## config.mk

```make
export PLATFORM = asap7
export DESIGN_NAME = std_mem_d1_initiator
export DESIGN_NICKNAME = d
export VERILOG_FILES = /design/src/rtl/std_mem_init_pkg.sv /design/src/rtl/std_mem_d1_initiator.sv
export SDC_FILE = /design/constraint.sdc
export NUM_CORES = 1
export LEC_CHECK = 0
export ABC_AREA = 1
export BUFFER_PORTS_ARGS = -buffer_cell BUFx2_ASAP7_75t_R
export CAP_MARGIN = 20
export CORE_MARGIN = 1
export CORE_UTILIZATION = 56
export CORNER = BC
export DETAILED_ROUTE_END_ITERATION = 8
export HOLD_SLACK_MARGIN = 10.0
export PLACE_DENSITY = 0.95
export REMOVE_ABC_BUFFERS = 1
export SLEW_MARGIN = 25
export SYNTH_ARGS = -nofsm -noshare
export SYNTH_HDL_FRONTEND = slang
export SYNTH_SLANG_ARGS = --single-unit
```

## constraint.sdc

```tcl
# times in ps, capacitances in fF
create_clock -name clk -period 700 [get_ports clk]
set_input_delay 140 -clock clk [delete_from_list [all_inputs] [get_ports clk]]
set_output_delay 140 -clock clk [all_outputs]
set_load 1 [all_outputs]
```

## src/rtl/std_mem_init_pkg.sv

```systemverilog
// Shared types for the std_mem_d1 burst initiator: FSM state encoding and
// burst direction codes.
package std_mem_init_pkg;

   typedef enum logic [2:0] {
      IDLE,
      RD_FETCH,
      RD_SEND,
      WR_DATA,
      WR_MEM,
      WR_WAIT,
      DONE
   } state_e;

   localparam logic DIR_RD = 1'b0;
   localparam logic DIR_WR = 1'b1;

endpackage

```

## src/rtl/std_mem_d1_initiator.sv

```systemverilog
// Burst initiator for one std_mem_d1 port: streams memory words out on a
// valid/ready port (read) or commits streamed words to memory (write).
module std_mem_d1_initiator
   import std_mem_init_pkg::*;
#(
   parameter int WIDTH     = 32,
   parameter int SIZE      = 16,
   parameter int IDX_SIZE  = 4,
   parameter int LEN_WIDTH = 5
) (
   input  logic                 clk,
   input  logic                 reset,
   input  logic                 go,
   input  logic                 dir,
   input  logic [IDX_SIZE-1:0]  base,
   input  logic [LEN_WIDTH-1:0] len,
   output logic                 done,
   output logic                 busy,
   output logic [IDX_SIZE-1:0]  mem_addr0,
   output logic [WIDTH-1:0]     mem_write_data,
   output logic                 mem_write_en,
   input  logic [WIDTH-1:0]     mem_read_data,
   input  logic                 mem_done,
   output logic [WIDTH-1:0]     rd_data,
   output logic                 rd_valid,
   input  logic                 rd_ready,
   input  logic [WIDTH-1:0]     wr_data,
   input  logic                 wr_valid,
   output logic                 wr_ready
);

   state_e               state_q, state_d;
   logic [LEN_WIDTH-1:0] count_q;
   logic [LEN_WIDTH-1:0] len_q;
   logic [IDX_SIZE-1:0]  addr_q;
   logic [IDX_SIZE-1:0]  addr_hold_q;
   logic [WIDTH-1:0]     rd_data_q;
   logic [WIDTH-1:0]     wdata_q;

   logic more_words;
   logic rd_advance;
   logic rd_capture;
   logic wr_advance;
   logic addr_drive;

   // The address wraps at the memory depth, not at the address-width limit.
   function automatic logic [IDX_SIZE-1:0] wrap_inc(input logic [IDX_SIZE-1:0] a);
      return (a == IDX_SIZE'(SIZE - 1)) ? '0 : a + 1'b1;
   endfunction

   assign more_words = (count_q != len_q);
   assign rd_advance = (state_q == RD_SEND) && rd_ready && more_words;
   assign rd_capture = (state_q == RD_FETCH) || rd_advance;
   assign wr_advance = (state_q == WR_WAIT) && mem_done;
   assign addr_drive = rd_capture || (state_q == WR_MEM);

   always_ff @(posedge clk) begin
      if (!reset) begin
         state_q <= IDLE;
      end else begin
         state_q <= state_d;
      end
   end

   always_comb begin
      state_d = state_q;
      case (state_q)
         IDLE: begin
            if (go) begin
               if (len == '0)
                  state_d = DONE;
               else if (dir == DIR_WR)
                  state_d = WR_DATA;
               else
                  state_d = RD_FETCH;
            end
         end
         RD_FETCH: state_d = RD_SEND;
         RD_SEND: begin
            if (rd_ready && !more_words)
               state_d = DONE;
         end
         WR_DATA: begin
            if (wr_valid)
               state_d = WR_MEM;
         end
         WR_MEM:  state_d = WR_WAIT;
         WR_WAIT: begin
            if (mem_done)
               state_d = ((count_q + 1'b1) == len_q) ? DONE : WR_DATA;
         end
         DONE:    state_d = IDLE;
         default: state_d = IDLE;
      endcase
   end

   always_comb begin
      busy           = (state_q != IDLE);
      done           = (state_q == DONE);
      rd_valid       = (state_q == RD_SEND);
      wr_ready       = (state_q == WR_DATA);
      mem_write_en   = (state_q == WR_MEM);
      mem_addr0      = addr_drive ? addr_q : addr_hold_q;
      rd_data        = rd_data_q;
      mem_write_data = wdata_q;
   end

   // addr_q always tracks base + count (wrapped), so no adder is needed per access.
   always_ff @(posedge clk) begin
      if (!reset) begin
         count_q     <= '0;
         len_q       <= '0;
         addr_q      <= '0;
         addr_hold_q <= '0;
         rd_data_q   <= '0;
         wdata_q     <= '0;
      end else begin
         if (state_q == IDLE && go) begin
            count_q <= '0;
            len_q   <= len;
            addr_q  <= base;
         end
         if (rd_capture) begin
            rd_data_q <= mem_read_data;
         end
         if (rd_capture || wr_advance) begin
            count_q <= count_q + 1'b1;
            addr_q  <= wrap_inc(addr_q);
         end
         if (state_q == WR_DATA && wr_valid) begin
            wdata_q <= wr_data;
         end
         if (addr_drive) begin
            addr_hold_q <= addr_q;
         end
      end
   end

endmodule

```

# --- After elaboration in Yosys (flattened, before gate mapping) ---
# Cells that the tools add are included.
classes:
  n_addsub: 2
  mul: 0
  n_div: 0
  magnitude_cmp: 0
  n_eq_ne: 13
  shift: 0
  muxes: 14
  bitwise: 0
  n_reduce_logical: 15
ops:
  columns: ["op", "n"]
  rows:
  - ["$mux 3", 6]
  - ["$pmux 3 s6", 1]
  - ["$mux 4", 4]
  - ["$mux 5", 2]
  - ["$eq 3x3->1 const B", 3]
  - ["$eq 3x2->1 const B", 2]
  - ["$logic_and 1x1->1", 6]
  - ["$ne 2x2->1 const B", 3]
  - ["$add 5x1->5 const B", 1]
  - ["$eq 5x5->1", 1]
  - ["$logic_not 5->1", 1]
  - ["$ne 5x5->1", 1]
  - ["$add 4x1->4 const B", 1]
  - ["$eq 4x4->1 const B", 1]
  - ["$reduce_and 4->1", 1]
  - ["$eq 3x1->1 const B", 1]
  - ["$logic_not 3->1", 1]
  - ["$logic_or 1x1->1", 3]
  - ["$reduce_bool 3->1", 1]
  - ["$mux 2", 1]
  - ["$ne 2x1->1 const B", 1]
  - ["$reduce_bool 2->1", 1]
  - ["$logic_not 1->1", 1]
word_totals:
  reg_bits: 85
  latch_bits: 0
  ramBits: 0
  mem_bits_ro: 0
  input_bits: 80
  out_inout_bits: 73
  mem_count: 0

# --- Logic depth before layout (Yosys ltp) ---
# Gate-level depths: netlist of run 1.
depth:
  ltp_word: 6
  ltp_mapped: 10

# --- Worst setup path after synthesis of run 1 ---
# No wires, ideal clock.
synth_path:
  path_type: "input to output"
  from: "in rd_ready"
  to: "out mem_addr0[0]"
  t_arrival_ps: 236.6
  required_ps: 560.0
  path_slack_ps: 323.4
  cell_stages: 6
  n_path_buf: 0
  path_cell_list: "AND2x4 > OAI21x1 > NAND2x2 > NOR2x1 > NAND2x1 > NAND2x1"
synth_via:
  elab_chain_len: 5
synth_lines:
  columns: ["element", "line", "text"]
  rows:
  - ["start: declaration", "std_mem_d1_initiator.sv:26", "input logic rd_ready,"]
  - ["$logic_and 1x1->1 (2 in series)", "std_mem_d1_initiator.sv:52", "assign rd_advance = (state_q == RD_SEND) && rd_ready && more_words;"]
  - ["$logic_or 1x1->1", "std_mem_d1_initiator.sv:53", "assign rd_capture = (state_q == RD_FETCH) || rd_advance;"]
  - ["$logic_or 1x1->1", "std_mem_d1_initiator.sv:55", "assign addr_drive = rd_capture || (state_q == WR_MEM);"]
  - ["$mux 4", null, null]
  - ["end: declaration", "std_mem_d1_initiator.sv:19", "output logic [IDX_SIZE-1:0] mem_addr0,"]
# Every way passes these cells.

# --- Worst setup path in the final report of run 1 ---
layout_path:
  from: "reg state_q[1]"
  to: "out mem_addr0[0]"
layout_via:
  elab_chain_len: 6
layout_lines:
  columns: ["element", "line", "text"]
  rows:
  - ["start: declaration", "std_mem_d1_initiator.sv:32", "state_e state_q, state_d;"]
  - ["start signal: assignment", "std_mem_d1_initiator.sv:61", "state_q <= state_d;"]
  - ["$eq 3x2->1", "std_mem_d1_initiator.sv:52", null]
  - ["$logic_and 1x1->1 (2 in series)", "std_mem_d1_initiator.sv:52", null]
  - ["$logic_or 1x1->1", "std_mem_d1_initiator.sv:53", null]
  - ["$logic_or 1x1->1 *", "std_mem_d1_initiator.sv:55", null]
  - ["$mux 4 *", null, null]
# Every way passes the cells marked *; elsewhere a longest branch is shown, timed or not.

==> metrics.md, run 1 <==
| Metric | Value |
|---|---|
| Outcome | finished, final reports clean |
| Effective utilization at floorplan | 57.82% |
| # rows | 37 |
| Max rail drop VDD | 3.267 mV |
| Post-CTS setup buffers | 0 |
| Min-delay worst type | reg -> reg |
| Seq/Total Area, Yosys | 41.82% |
| DP Wirelength | 879.1 um |
| CP max stage cell | DFFHQNx1 |
| Largest net degree at the start of global routing | 76 |
| Die Ht | 12.29 um |
| Final Non-Filler Cells | 684 |
| Fmax | 2.173 GHz |
| Fin util | 70.48% |
| Placed Cells | 668 |
| Share of cells above drive strength 1 | 49.34% |
| # diodes | 0 |
| Reg power frac | 37.5% |
| Period minus WS final | 460.2 ps |
| Number of max-cap violations | 0 |
| RSZ-0062 raised after global routing | no |
| Max incr delay on CP | 61 ps |
| Relative slew slack | 33.37% |
| Total clock sinks | 85 |
| Crit-path cells | INVx4 -> AND3x1 -> AND2x4 -> OAI21x1 -> NAND2x2 -> NOR2x1 -> NAND2x1 -> NAND2x1 -> BUFx2 |
| Internal Pwr Total | 0.5317 mW |
| Buffers on Ports | 152 |
| Clock power frac | 13.9% |
| NetSw | 0.2978 mW |
| Critical path's most frequent cell | NAND2x1 |
| CP Max Fanout | 37 |
| IO Count | 153 |
| Startpoint types | flip-flop |
| Worst R2R End | addr_q[1] |
| Post-CTS Resized | 0 |
| Kind of critical path | reg -> out |
| Die area | 151.0 sq um |
| Reg area | 24.79 sq um |
| Setup violators final | 0 |
| TritonCTS Buffers | 9 |
| Die Wd | 12.29 um |
| Vias in the first global route | 4176 |
| Footprint of the multi-input gates | 27.99 sq um |
| Antenna-violating nets left | 0 |
| Number of hold buffers added after CTS | 0 |
| Cell Area, Synth | 59.27 sq um |
| Reg clk slew, reported paths | 33 ps |
| Worst-margin pin slew | 213.2 ps |
| First-pass GRT wire length | 1841 um |
| Number of synthesis warnings | 1 |
| Hold EP | len_q[3] |
| Via count | 4236 |
| Power per cell area | 11480 nW/um^2 |
| Core Box Area | 102.5 sq um |
| Pins Over Slew Limit | 0 |
| Total gr overflow | 0 |
| Clk Latency, worst-skew pair | 49 ps |
| Sw Share | 35.90% |
| Final WL | 1158 um |
| Initial drt markers | 114 |
| Hold_ws | 43.71 ps |
| Total track usage | 9.238% |
| Hold Path Depth | 1 |
| FF+latch count, synth | 85 |
| Final period utilization | 65.74% |
| GPL Wtd Cong | 0.5515 |
| Highest-count cells in the layout ignoring fill and taps | BUFx2, INVx1, DFFHQNx1, OA21x2, NAND2x1 |
| Post-DR wirelength/cell | 1.693 um |
| H-tree levels | 3 |
| Leak | 45.65 nW |
| Crit path required time | 560 ps |
| # DRC | 0 |
| Crit end category | output pin |
| CTS tree | built |
| CP arrival | 320 ps |
| Clock Tree Buf Depth | 2 |
| Commonest non-fill, non-tap cell in the layout | BUFx2 |
| Worst path depth | 9 |
| Syn-to-layout area delta | 21.89% |
| Length in cells of the worst reg-to-reg path | 9 |
| Post-synthesis cell type count | 27 |
| Crit path max-delay family | simple AND/OR/NAND/NOR gates |
| Worst clock skew | 4.613 ps |
| 1st-pass router iterations | 3 |
| DR vias/cell | 6.193 |
| Endpoints failing hold | 0 |
| Reg2reg start | state_q[1] |
| Root buffer cell | BUFx2 |
| Combinational group share of total power | 48.6% |
| Setup TNS | 0 ps |
| # fillers | 504 |
| Mapped Avg Cell Area | 0.1266 sq um |
| Min-delay src | len_q[3] |
| CP Buf/Inv Count | 2 |
| Post-Synthesis Cells | 468 |
| Final nets | 685 |
| R2R setup slack | 436 ps |
-- synth_stat cells --
cell type   n  area (sq um)
OA211x2    37         4.316
XNOR2x2     4        0.6415
BUFx2      22         1.604
INVx2       1       0.05832
DFFHQNx1   85         24.79
AND3x1     11        0.9623
OAI21x1    10         1.166
AOI21x1    12         1.400
OA21x2     66         6.736
NAND2x2     2        0.2916
AND2x2      2        0.1750
OR2x2       1       0.08748
BUFx3       2        0.1750
OR4x2       2        0.2333
NAND2x1    53         4.636
AOI211x1    2        0.3499
BUFx6f      4        0.5832
NOR2x2      2        0.2916
AOI221x1    1        0.2041
INVx4       1       0.08748
OR4x1       1        0.1021
INVx1      91         3.980
AND2x4      2        0.2916
XOR2x2     11         1.764
NAND3x1     8         1.283
NOR2x1     23         2.012
AO21x1     12         1.050
-- sequential cells by signal, summed over array words and instances, names as in the netlist --
signal	cells
state_q	3
len_q	5
addr_hold_q	4
rd_data	32
mem_write_data	32
addr_q	4
count_q	5
-- final cells by class --
class | instances | share of cell area, %
inverters | 93 | 5.711
clock inverters | 5 | 0.6660
clock buffers | 11 | 1.675
repair buffers | 154 | 15.90
multi-input cells | 262 | 38.75
well taps | 74 | 2.987
flip-flops and latches | 85 | 34.31
-- metal layers --
metal	up-vias	wire, um	track usage (%)	part of all wire (%)
M1	1766	-	-	-
M2	2125	436	20.22	38
M3	274	512	17.36	44
M4	71	143	4.041	12
M5	0	65	3.931	5.6
M6	0	0	0	0
M7	-	0	0	0
-- through the flow --
| stage | cell area (sq um) | total power, mW | setup WS [ps] |
|---|---|---|---|
| 4_1_cts | 72.24 | 0.8321 | 239.2 |
| 3_3_place_gp | 70.14 | 0.7061 | 249.9 |
| 6_report | 72.24 | 0.8296 | 239.8 |
| 2_1_floorplan | 56.91 | 0.6197 | 293.2 |
| 3_5_place_dp | 70.55 | 0.7222 | 243.9 |
| 5_1_grt | 72.24 | 0.8578 | 225.0 |
-- worst max-delay path by stage --
stage | start | end
after floorplan | rd_ready | mem_addr0[0]
after global placement | rd_ready | mem_addr0[1]
after detailed placement | rd_ready | mem_addr0[2]
after CTS | state_q[1] | mem_addr0[0]
after global routing | state_q[1] | mem_addr0[2]
final | state_q[1] | mem_addr0[0]
-- logic make-up (layout without fill, tap and decap cells) --
logic type / after synthesis / after routing / synth area share (%)
compound gates: 140 / 140 / 25.68
simple gates: 107 / 107 / 17.49
flops: 85 / 85 / 41.82
xor+xnor: 15 / 15 / 4.059
buf+inv: 121 / 263 / 10.95
-- power by group through the flow --
stage | Clock, mW | Combinational, mW | Sequential (mW)
global route | 0.122 | 0.422 | 0.314
CTS | 0.116 | 0.405 | 0.311
floorplan | 0 | 0.304 | 0.316
finish | 0.115 | 0.403 | 0.311
global placement | 0 | 0.388 | 0.318
detailed placement | 0 | 0.403 | 0.319
(Power assumes the default switching activity.)
==> run 2: changes to the inputs <==
--- a/config.mk
+++ b/config.mk
@@ -5,15 +5,15 @@
 export SDC_FILE = /design/constraint.sdc
 export NUM_CORES = 1
 export LEC_CHECK = 0
-export ABC_AREA = 1
+export ABC_AREA = 0
 export BUFFER_PORTS_ARGS = -buffer_cell BUFx2_ASAP7_75t_R
 export CAP_MARGIN = 20
 export CORE_MARGIN = 1
-export CORE_UTILIZATION = 56
+export CORE_UTILIZATION = 47
 export CORNER = BC
 export DETAILED_ROUTE_END_ITERATION = 8
 export HOLD_SLACK_MARGIN = 10.0
-export PLACE_DENSITY = 0.95
+export PLACE_DENSITY = 0.9
 export REMOVE_ABC_BUFFERS = 1
 export SLEW_MARGIN = 25
 export SYNTH_ARGS = -nofsm -noshare
==> constraint.sdc (replaced) <==
# times in ps, capacitances in fF
create_clock -name clk -period 368 [get_ports clk]
set_input_delay 73.6 -clock clk [delete_from_list [all_inputs] [get_ports clk]]
set_output_delay 73.6 -clock clk [all_outputs]
set_load 1 [all_outputs]
==> metrics.md, run 2 <==
| Metric | Value |
|---|---|
| M2 Track Usage GR | 19.50% (was 20.22%) |
| FF+latch count, synth | 85 (unchanged) |
| Total clock sinks | 85 (unchanged) |
| Post-Synthesis Cells | 463 (was 468) |
| Highest-count cells in the layout ignoring fill and taps | BUFx2, DFFHQNx1, INVx1, OA211x2, AO21x1 (was BUFx2, INVx1, DFFHQNx1, OA21x2, NAND2x1) |
| 1st-pass router iterations | 3 (unchanged) |
| GRT M4 Usage | 2.983% (was 4.041%) |
| Post-CTS setup buffers | 0 (unchanged) |
| Fmax | 2.814 GHz |
| TritonCTS Buffers | 9 (unchanged) |
| Crit-path cells | XOR2x1 -> OR5x1 -> AO221x2 -> NAND2x2 -> AOI22x1 -> BUFx2 (was INVx4 -> AND3x1 -> AND2x4 -> OAI21x1 -> NAND2x2 -> NOR2x1 -> NAND2x1 -> NAND2x1 -> BUFx2) |
| Routing usage on M3 | 17.59% (was 17.36%) |
| Post-synthesis cell type count | 31 (was 27) |
| Worst R2R End | rd_data[26] (was addr_q[1]) |
| Max incr delay on CP | 57 ps (was 61 ps) |
| # fillers | 615 (was 504) |
| Ys async rst share | 0% (unchanged) |
| Core Box Area | 123.7 sq um (was 102.5 sq um) |
| Vias in the first global route | 4589 (was 4176) |
| Max rail drop VDD | 8.018 mV (was 3.267 mV) |
| CP arrival | 282 ps (was 320 ps) |
| Leak | 45.22 nW (was 45.65 nW) |
| Setup violators final | 0 (unchanged) |
| DP Wirelength | 986.9 um (was 879.1 um) |
| Final period utilization | 96.56% |
| Total gr overflow | 0 (unchanged) |
| Crit end category | output pin (unchanged) |
| Final Non-Filler Cells | 676 (was 684) |
| Yosys top cell by area | DFFHQNx1 (unchanged) |
| Endpoints failing hold | 0 (unchanged) |
| Min-delay worst type | reg -> reg (unchanged) |
| Seq/Total Area, Yosys | 41.94% (was 41.82%) |
| Prevailing post-synth register cell | DFFHQNx1 (unchanged) |
| Top-count cell post-synth | DFFHQNx1 (was INVx1) |
| Startpoint types | flip-flop (unchanged) |
| Number of max-cap violations | 0 (unchanged) |
| Reg clk slew, reported paths | 18 ps (was 33 ps) |
| Placed Cells | 662 (was 668) |
| Kind of critical path | reg -> out (unchanged) |
| Power per cell area | 22710 nW/um^2 (was 11480 nW/um^2) |
| Worst clock skew | 2.554 ps (was 4.613 ps) |
| IO Count | 153 (unchanged) |
| Reg2reg start | count_q[1] (was state_q[1]) |
| Setup TNS | 0 ps (unchanged) |
| Largest net degree at the start of global routing | 55 (was 76) |
| Effective utilization at floorplan | 47.76% (was 57.82%) |
| Share of cells above drive strength 1 | 46.63% (was 49.34%) |
| Buffers on Ports | 152 (unchanged) |
| CTS tree | built (unchanged) |
| Syn-to-layout area delta | 20.70% (was 21.89%) |
| Reg area | 24.79 sq um (unchanged) |
| Gr busiest metal | M2 (unchanged) |
| Worst-margin pin slew | 138.5 ps (was 213.2 ps) |
| Length in cells of the worst reg-to-reg path | 5 (was 9) |
| First-pass GRT wire length | 2107 um (was 1841 um) |
| Via count | 4712 (was 4236) |
| Critical Path Source | count_q[1] (was state_q[1]) |
| Clock Tree Buf Depth | 2 (unchanged) |
| Commonest cells in the synthesized netlist | DFFHQNx1, INVx1, OA211x2 (was INVx1, DFFHQNx1, OA21x2) |
| # rows | 41 (was 37) |
| Initial drt markers | 107 (was 114) |
| RSZ-0062 raised after global routing | no (unchanged) |
| Die Wd | 13.21 um (was 12.29 um) |
| GPL Wtd Cong | 0.5433 (was 0.5515) |
| Final nets | 671 (was 685) |
| Crit path required time | 294 ps (was 560 ps) |
| CP max stage cell | DFFHQNx1 (unchanged) |
| Die area | 174.6 sq um (was 151.0 sq um) |
| Fin util | 57.64% (was 70.48%) |
| Outcome | finished, final reports clean (unchanged) |
| DR vias/cell | 6.970 (was 6.193) |
| Commonest non-fill, non-tap cell in the layout | BUFx2 (unchanged) |
| Clk Latency, worst-skew pair | 47 ps (was 49 ps) |
| Mapped Avg Cell Area | 0.1276 sq um (was 0.1266 sq um) |
| Number of synthesis warnings | 1 (unchanged) |
| Total track usage | 9.159% (was 9.238%) |
| Dpl ws | 48.38 ps (was 243.9 ps) |
| CP endpoint | mem_addr0[1] (was mem_addr0[0]) |
| Cell Area, Synth | 59.09 sq um (was 59.27 sq um) |
| Area share of the largest cell type after synthesis | 41.94% (was 41.82%) |
| Die Ht | 13.21 um (was 12.29 um) |
| # diodes | 0 (unchanged) |
| Synth area leaders | DFFHQNx1, OA211x2, AO21x1 (was DFFHQNx1, OA21x2, NAND2x1) |
| R2R setup slack | 67 ps (was 436 ps) |
| Period minus WS final | 355.3 ps |
| Pins Over Slew Limit | 0 (unchanged) |
| Relative slew slack | 56.72% (was 33.37%) |
| # DRC | 0 (unchanged) |
| Post-DR wirelength/cell | 1.947 um (was 1.693 um) |
| Footprint of the multi-input gates | 27.44 sq um (was 27.99 sq um) |
| Antenna-violating nets left | 0 (unchanged) |
| Post-route setup slack | 12.66 ps (was 239.8 ps) |
| Root buffer cell | BUFx4 (was BUFx2) |
| CP Max Fanout | 9 (was 37) |
| H-tree levels | 3 (unchanged) |
| Final WL | 1316 um (was 1158 um) |
==> run 2: cell count changes in the layout (fill, tap and decap cells not counted), moves of 8 or more <==
cell	before	now
AND4x1	0	11
OR3x1	0	8
AO21x1	12	75
BUFx2	161	153
OA211x2	37	76
OA21x2	66	7
NOR2x1	23	5
BUFx4	0	9
AOI21x1	12	2
INVx1	91	82
NAND2x1	53	12
==> run 2: layout make-up <==
cell class	count	area share [%]
multi-input combinational	257	38.47
sequential	85	34.75
timing repair buffer	156	16.03
inverter	82	5.029
tap	82	3.352
clock buffer	14	2.371
==> run 2: power breakdown <==
| group | leakage [nW] | internal (mW) | total, mW | switching (mW) |
|---|---|---|---|---|
| Combinational | 30.0 | 0.411 | 0.793 | 0.381 |
| Clock | 1.36 | 0.111 | 0.225 | 0.114 |
| Sequential | 13.9 | 0.537 | 0.602 | 0.0655 |
| Total | 45.2 | 1.06 | 1.62 | 0.560 |
==> run 2: worst min path at each step <==
| stage | start | endpoint | slack [ps] | cells after the start |
|---|---|---|---|---|
| 3_3_place_gp | addr_hold_q[2] | addr_hold_q[2] | 42 | 1 |
| 5_1_grt | mem_read_data[17] | rd_data[17] | 40 | 2 |
| 6_report | addr_hold_q[2] | addr_hold_q[2] | 42 | 1 |
| 4_1_cts | addr_hold_q[2] | addr_hold_q[2] | 43 | 1 |
| 2_1_floorplan | addr_hold_q[2] | addr_hold_q[2] | 40 | 1 |
| 3_5_place_dp | addr_hold_q[2] | addr_hold_q[2] | 42 | 1 |
==> run 2: cell families after synthesis <==
logic type                Yosys count  synth area share, %
DFF                                85                41.94
AOI/OAI and AO/OA                 178                32.45
buffers and inverters             121                11.65
and+or+nand+nor                    68                10.95
xor gates and xnor gates           11                3.010
==> run 2: worst max-delay path, delay by kind of cell, from the launching register on <==
kind / cells / cell delay [ps]
simple gates: 2 / 74
flops: 1 / 57
compound gates: 2 / 56
xor+xnor: 1 / 27
buf+inv: 1 / 17
==> run 2: per-stage QoR <==
step,total power [mW],instance area (sq um),hold slack (ps)
after detailed placement,1.408,69.62,41.92
after CTS,1.623,71.33,42.59
after floorplan,1.207,55.80,39.74
after global routing,1.675,71.33,40.28
final,1.620,71.33,42.43
after global placement,1.392,69.62,42.22
==> run 2: repair_timing <==
action	CTS	global route
setup endpoints to repair	4	0
gates resized for setup	1	0
hold buffers	0	0
==> run 2: layer usage <==
layer / part of all wire [%] / wire [um] / vias up
M1: - / - / 1859
M2: 35 / 465 / 2426
M3: 47 / 623 / 331
M4: 10 / 132 / 96
M5: 7.1 / 94 / 0
M6: 0 / 0 / 0
M7: 0 / 0 / -
==> run 3: changes to the inputs <==
--- a/config.mk
+++ b/config.mk
@@ -9,11 +9,12 @@
 export BUFFER_PORTS_ARGS = -buffer_cell BUFx2_ASAP7_75t_R
 export CAP_MARGIN = 20
 export CORE_MARGIN = 1
-export CORE_UTILIZATION = 47
+export CORE_UTILIZATION = 56
 export CORNER = BC
 export DETAILED_ROUTE_END_ITERATION = 8
+export GPL_ROUTABILITY_DRIVEN = 0
 export HOLD_SLACK_MARGIN = 10.0
-export PLACE_DENSITY = 0.9
+export PLACE_DENSITY = 0.95
 export REMOVE_ABC_BUFFERS = 1
 export SLEW_MARGIN = 25
 export SYNTH_ARGS = -nofsm -noshare
==> constraint.sdc (replaced) <==
# times in ps, capacitances in fF
create_clock -name clk -period 460 [get_ports clk]
set_input_delay 92 -clock clk [delete_from_list [all_inputs] [get_ports clk]]
set_output_delay 92 -clock clk [all_outputs]
set_load 1 [all_outputs]
==> metrics.md, run 3 (synthesis results as in run 2) <==
| Metric | Value |
|---|---|
| Outcome | finished, final reports clean (unchanged) |
| DR vias/cell | 7.200 (was 6.970) |
| Power per cell area | 18340 nW/um^2 (was 22710 nW/um^2) |
| Relative slew slack | 52.19% (was 56.72%) |
| Min-delay worst type | reg -> reg (unchanged) |
| CP Max Fanout | 9 (unchanged) |
| Initial drt markers | 208 (was 107) |
| Length in cells of the worst reg-to-reg path | 5 (unchanged) |
| TritonCTS Buffers | 9 (unchanged) |
| Setup violators final | 0 (unchanged) |
| Vias in the first global route | 4523 (was 4589) |
| Leak | 45.12 nW (was 45.22 nW) |
| Worst-margin pin slew | 153.0 ps (was 138.5 ps) |
| # diodes | 0 (unchanged) |
| Crit-path cells | XOR2x1 -> OR5x1 -> AO221x1 -> NAND2x2 -> AOI22x1 -> BUFx2 (was XOR2x1 -> OR5x1 -> AO221x2 -> NAND2x2 -> AOI22x1 -> BUFx2) |
| CP max stage cell | DFFHQNx1 (unchanged) |
| Die area | 150.6 sq um (was 174.6 sq um) |
| Period minus WS final | 396.6 ps |
| Total gr overflow | 0 (unchanged) |
| Highest-count cells in the layout ignoring fill and taps | BUFx2, DFFHQNx1, INVx1, OA211x2, AO21x1 (unchanged) |
| Reg clk slew, reported paths | 31 ps (was 18 ps) |
| Min-delay src | addr_hold_q[2] (unchanged) |
| CP arrival | 305 ps (was 282 ps) |
| Hold Path Depth | 1 (unchanged) |
| Core Box Area | 102.0 sq um (was 123.7 sq um) |
| Pins Over Slew Limit | 0 (unchanged) |
| Number of hold buffers added after CTS | 0 (unchanged) |
| Die Ht | 12.27 um (was 13.21 um) |
| Final period utilization | 86.23% |
| R2R setup slack | 142 ps (was 67 ps) |
| Commonest non-fill, non-tap cell in the layout | BUFx2 (unchanged) |
| RSZ-0062 raised after global routing | no (unchanged) |
| Setup TNS | 0 ps (unchanged) |
| Crit path max-delay family | simple AND/OR/NAND/NOR gates (unchanged) |
| Startpoint types | flip-flop (unchanged) |
| Final Non-Filler Cells | 669 (was 676) |
| Antenna-violating nets left | 0 (unchanged) |
| Fmax | 2.521 GHz |
| Root buffer cell | BUFx2 (was BUFx4) |
| Post-DR wirelength/cell | 2.000 um (was 1.947 um) |
| # DRC | 0 (unchanged) |
| IO Count | 153 (unchanged) |
| Crit end category | output pin (unchanged) |
| Clk Latency, worst-skew pair | 49 ps (was 47 ps) |
| Placed Cells | 653 (was 662) |
| Post-CTS Resized | 0 (was 1) |
| Buffers on Ports | 152 (unchanged) |
| Crit path required time | 368 ps (was 294 ps) |
| Final WL | 1338 um (was 1316 um) |
| # rows | 37 (was 41) |
| Hold EP | addr_hold_q[2] (unchanged) |
| Total track usage | 10.70% (was 9.159%) |
| Share of cells above drive strength 1 | 46.55% (was 46.63%) |
| Max incr delay on CP | 59 ps (was 57 ps) |
| First-pass GRT wire length | 2104 um (was 2107 um) |
| Effective utilization at floorplan | 57.96% (was 47.76%) |
| Number of max-cap violations | 0 (unchanged) |
| Worst R2R End | mem_write_data[26] (was rd_data[26]) |
| Syn-to-layout area delta | 20.31% (was 20.70%) |
| Worst clock skew | 4.252 ps (was 2.554 ps) |
| DP Wirelength | 1005 um (was 986.9 um) |
| Reg2reg start | state_q[1] (was count_q[1]) |
| H-tree levels | 3 (unchanged) |
| Kind of critical path | reg -> out (unchanged) |
| 1st-pass router iterations | 3 (unchanged) |
| Endpoints failing hold | 0 (unchanged) |
| CTS tree | built (unchanged) |
| CP Buf/Inv Count | 1 (unchanged) |
| Max rail drop VDD | 5.925 mV (was 8.018 mV) |
| Total clock sinks | 85 (unchanged) |
| Die Wd | 12.27 um (was 13.21 um) |
| Clock Tree Buf Depth | 2 (unchanged) |
| Largest net degree at the start of global routing | 50 (was 55) |
| Post-CTS setup buffers | 0 (unchanged) |
| Final nets | 670 (was 671) |
| Via count | 4817 (was 4712) |
==> run 3: cell count changes in the layout (fill, tap and decap cells not counted), sizes merged <==
cell,previous run,this run
INV,82,85
BUF,170,168
==> run 3: worst reg2reg max path, delay by kind of cell (launching register included) <==
kind,cells,stage delay (ps)
compound gates,1,40
buf+inv,2,80
flops,1,67
simple gates,2,122
==> run 3: metal layers <==
layer	share of wire [%]	track usage (%)	vias up	wire (um)
M2	34	22.64	2477	452
M7	0	0	-	0
M4	10	2.685	115	138
M1	-	-	1859	-
M3	48	20.88	366	636
M5	8.2	6.460	0	110
M6	0	0	0	0
==> run 3: metrics by stage <==
stage / hold WS [ps] / setup WS, ps / instance area (sq um) / total power [mW] / utilization, %
2_1_floorplan: 39.74 / 108.4 / 55.80 / 0.9658 / -
3_3_place_gp: 42.10 / 126.9 / 69.30 / 1.112 / 67.97
3_5_place_dp: 42.02 / 118.8 / 69.30 / 1.127 / 67.97
4_1_cts: 44.07 / 62.75 / 71.09 / 1.302 / 69.73
5_1_grt: 46.74 / 51.08 / 71.09 / 1.343 / 69.73
6_report: 43.57 / 63.36 / 71.09 / 1.304 / 69.73
==> run 3: cell type report <==
cell class	count	area, sq um
fill	484	30.87
tap	74	2.158
clock buffer	13	1.516
sequential	85	24.79
inverter	82	3.587
clock inverter	3	0.2770
multi-input combinational	257	27.43
timing repair buffer	155	11.34
==> run 3: how the worst max path moves through the flow <==
stage | from | endpoint | depth (start not counted)
2_1_floorplan | state_q[2] | mem_addr0[0] | 4
3_3_place_gp | count_q[1] | mem_addr0[1] | 6
3_5_place_dp | count_q[1] | mem_addr0[3] | 6
4_1_cts | count_q[1] | mem_addr0[3] | 6
5_1_grt | count_q[1] | mem_addr0[3] | 6
6_report | count_q[1] | mem_addr0[3] | 6
==> run 3: power by group <==
part | total [mW] | switching [mW] | internal (mW)
Sequential | 0.487 | 0.0589 | 0.429
Combinational | 0.631 | 0.303 | 0.328
Clock | 0.185 | 0.102 | 0.0831
Total | 1.30 | 0.464 | 0.840
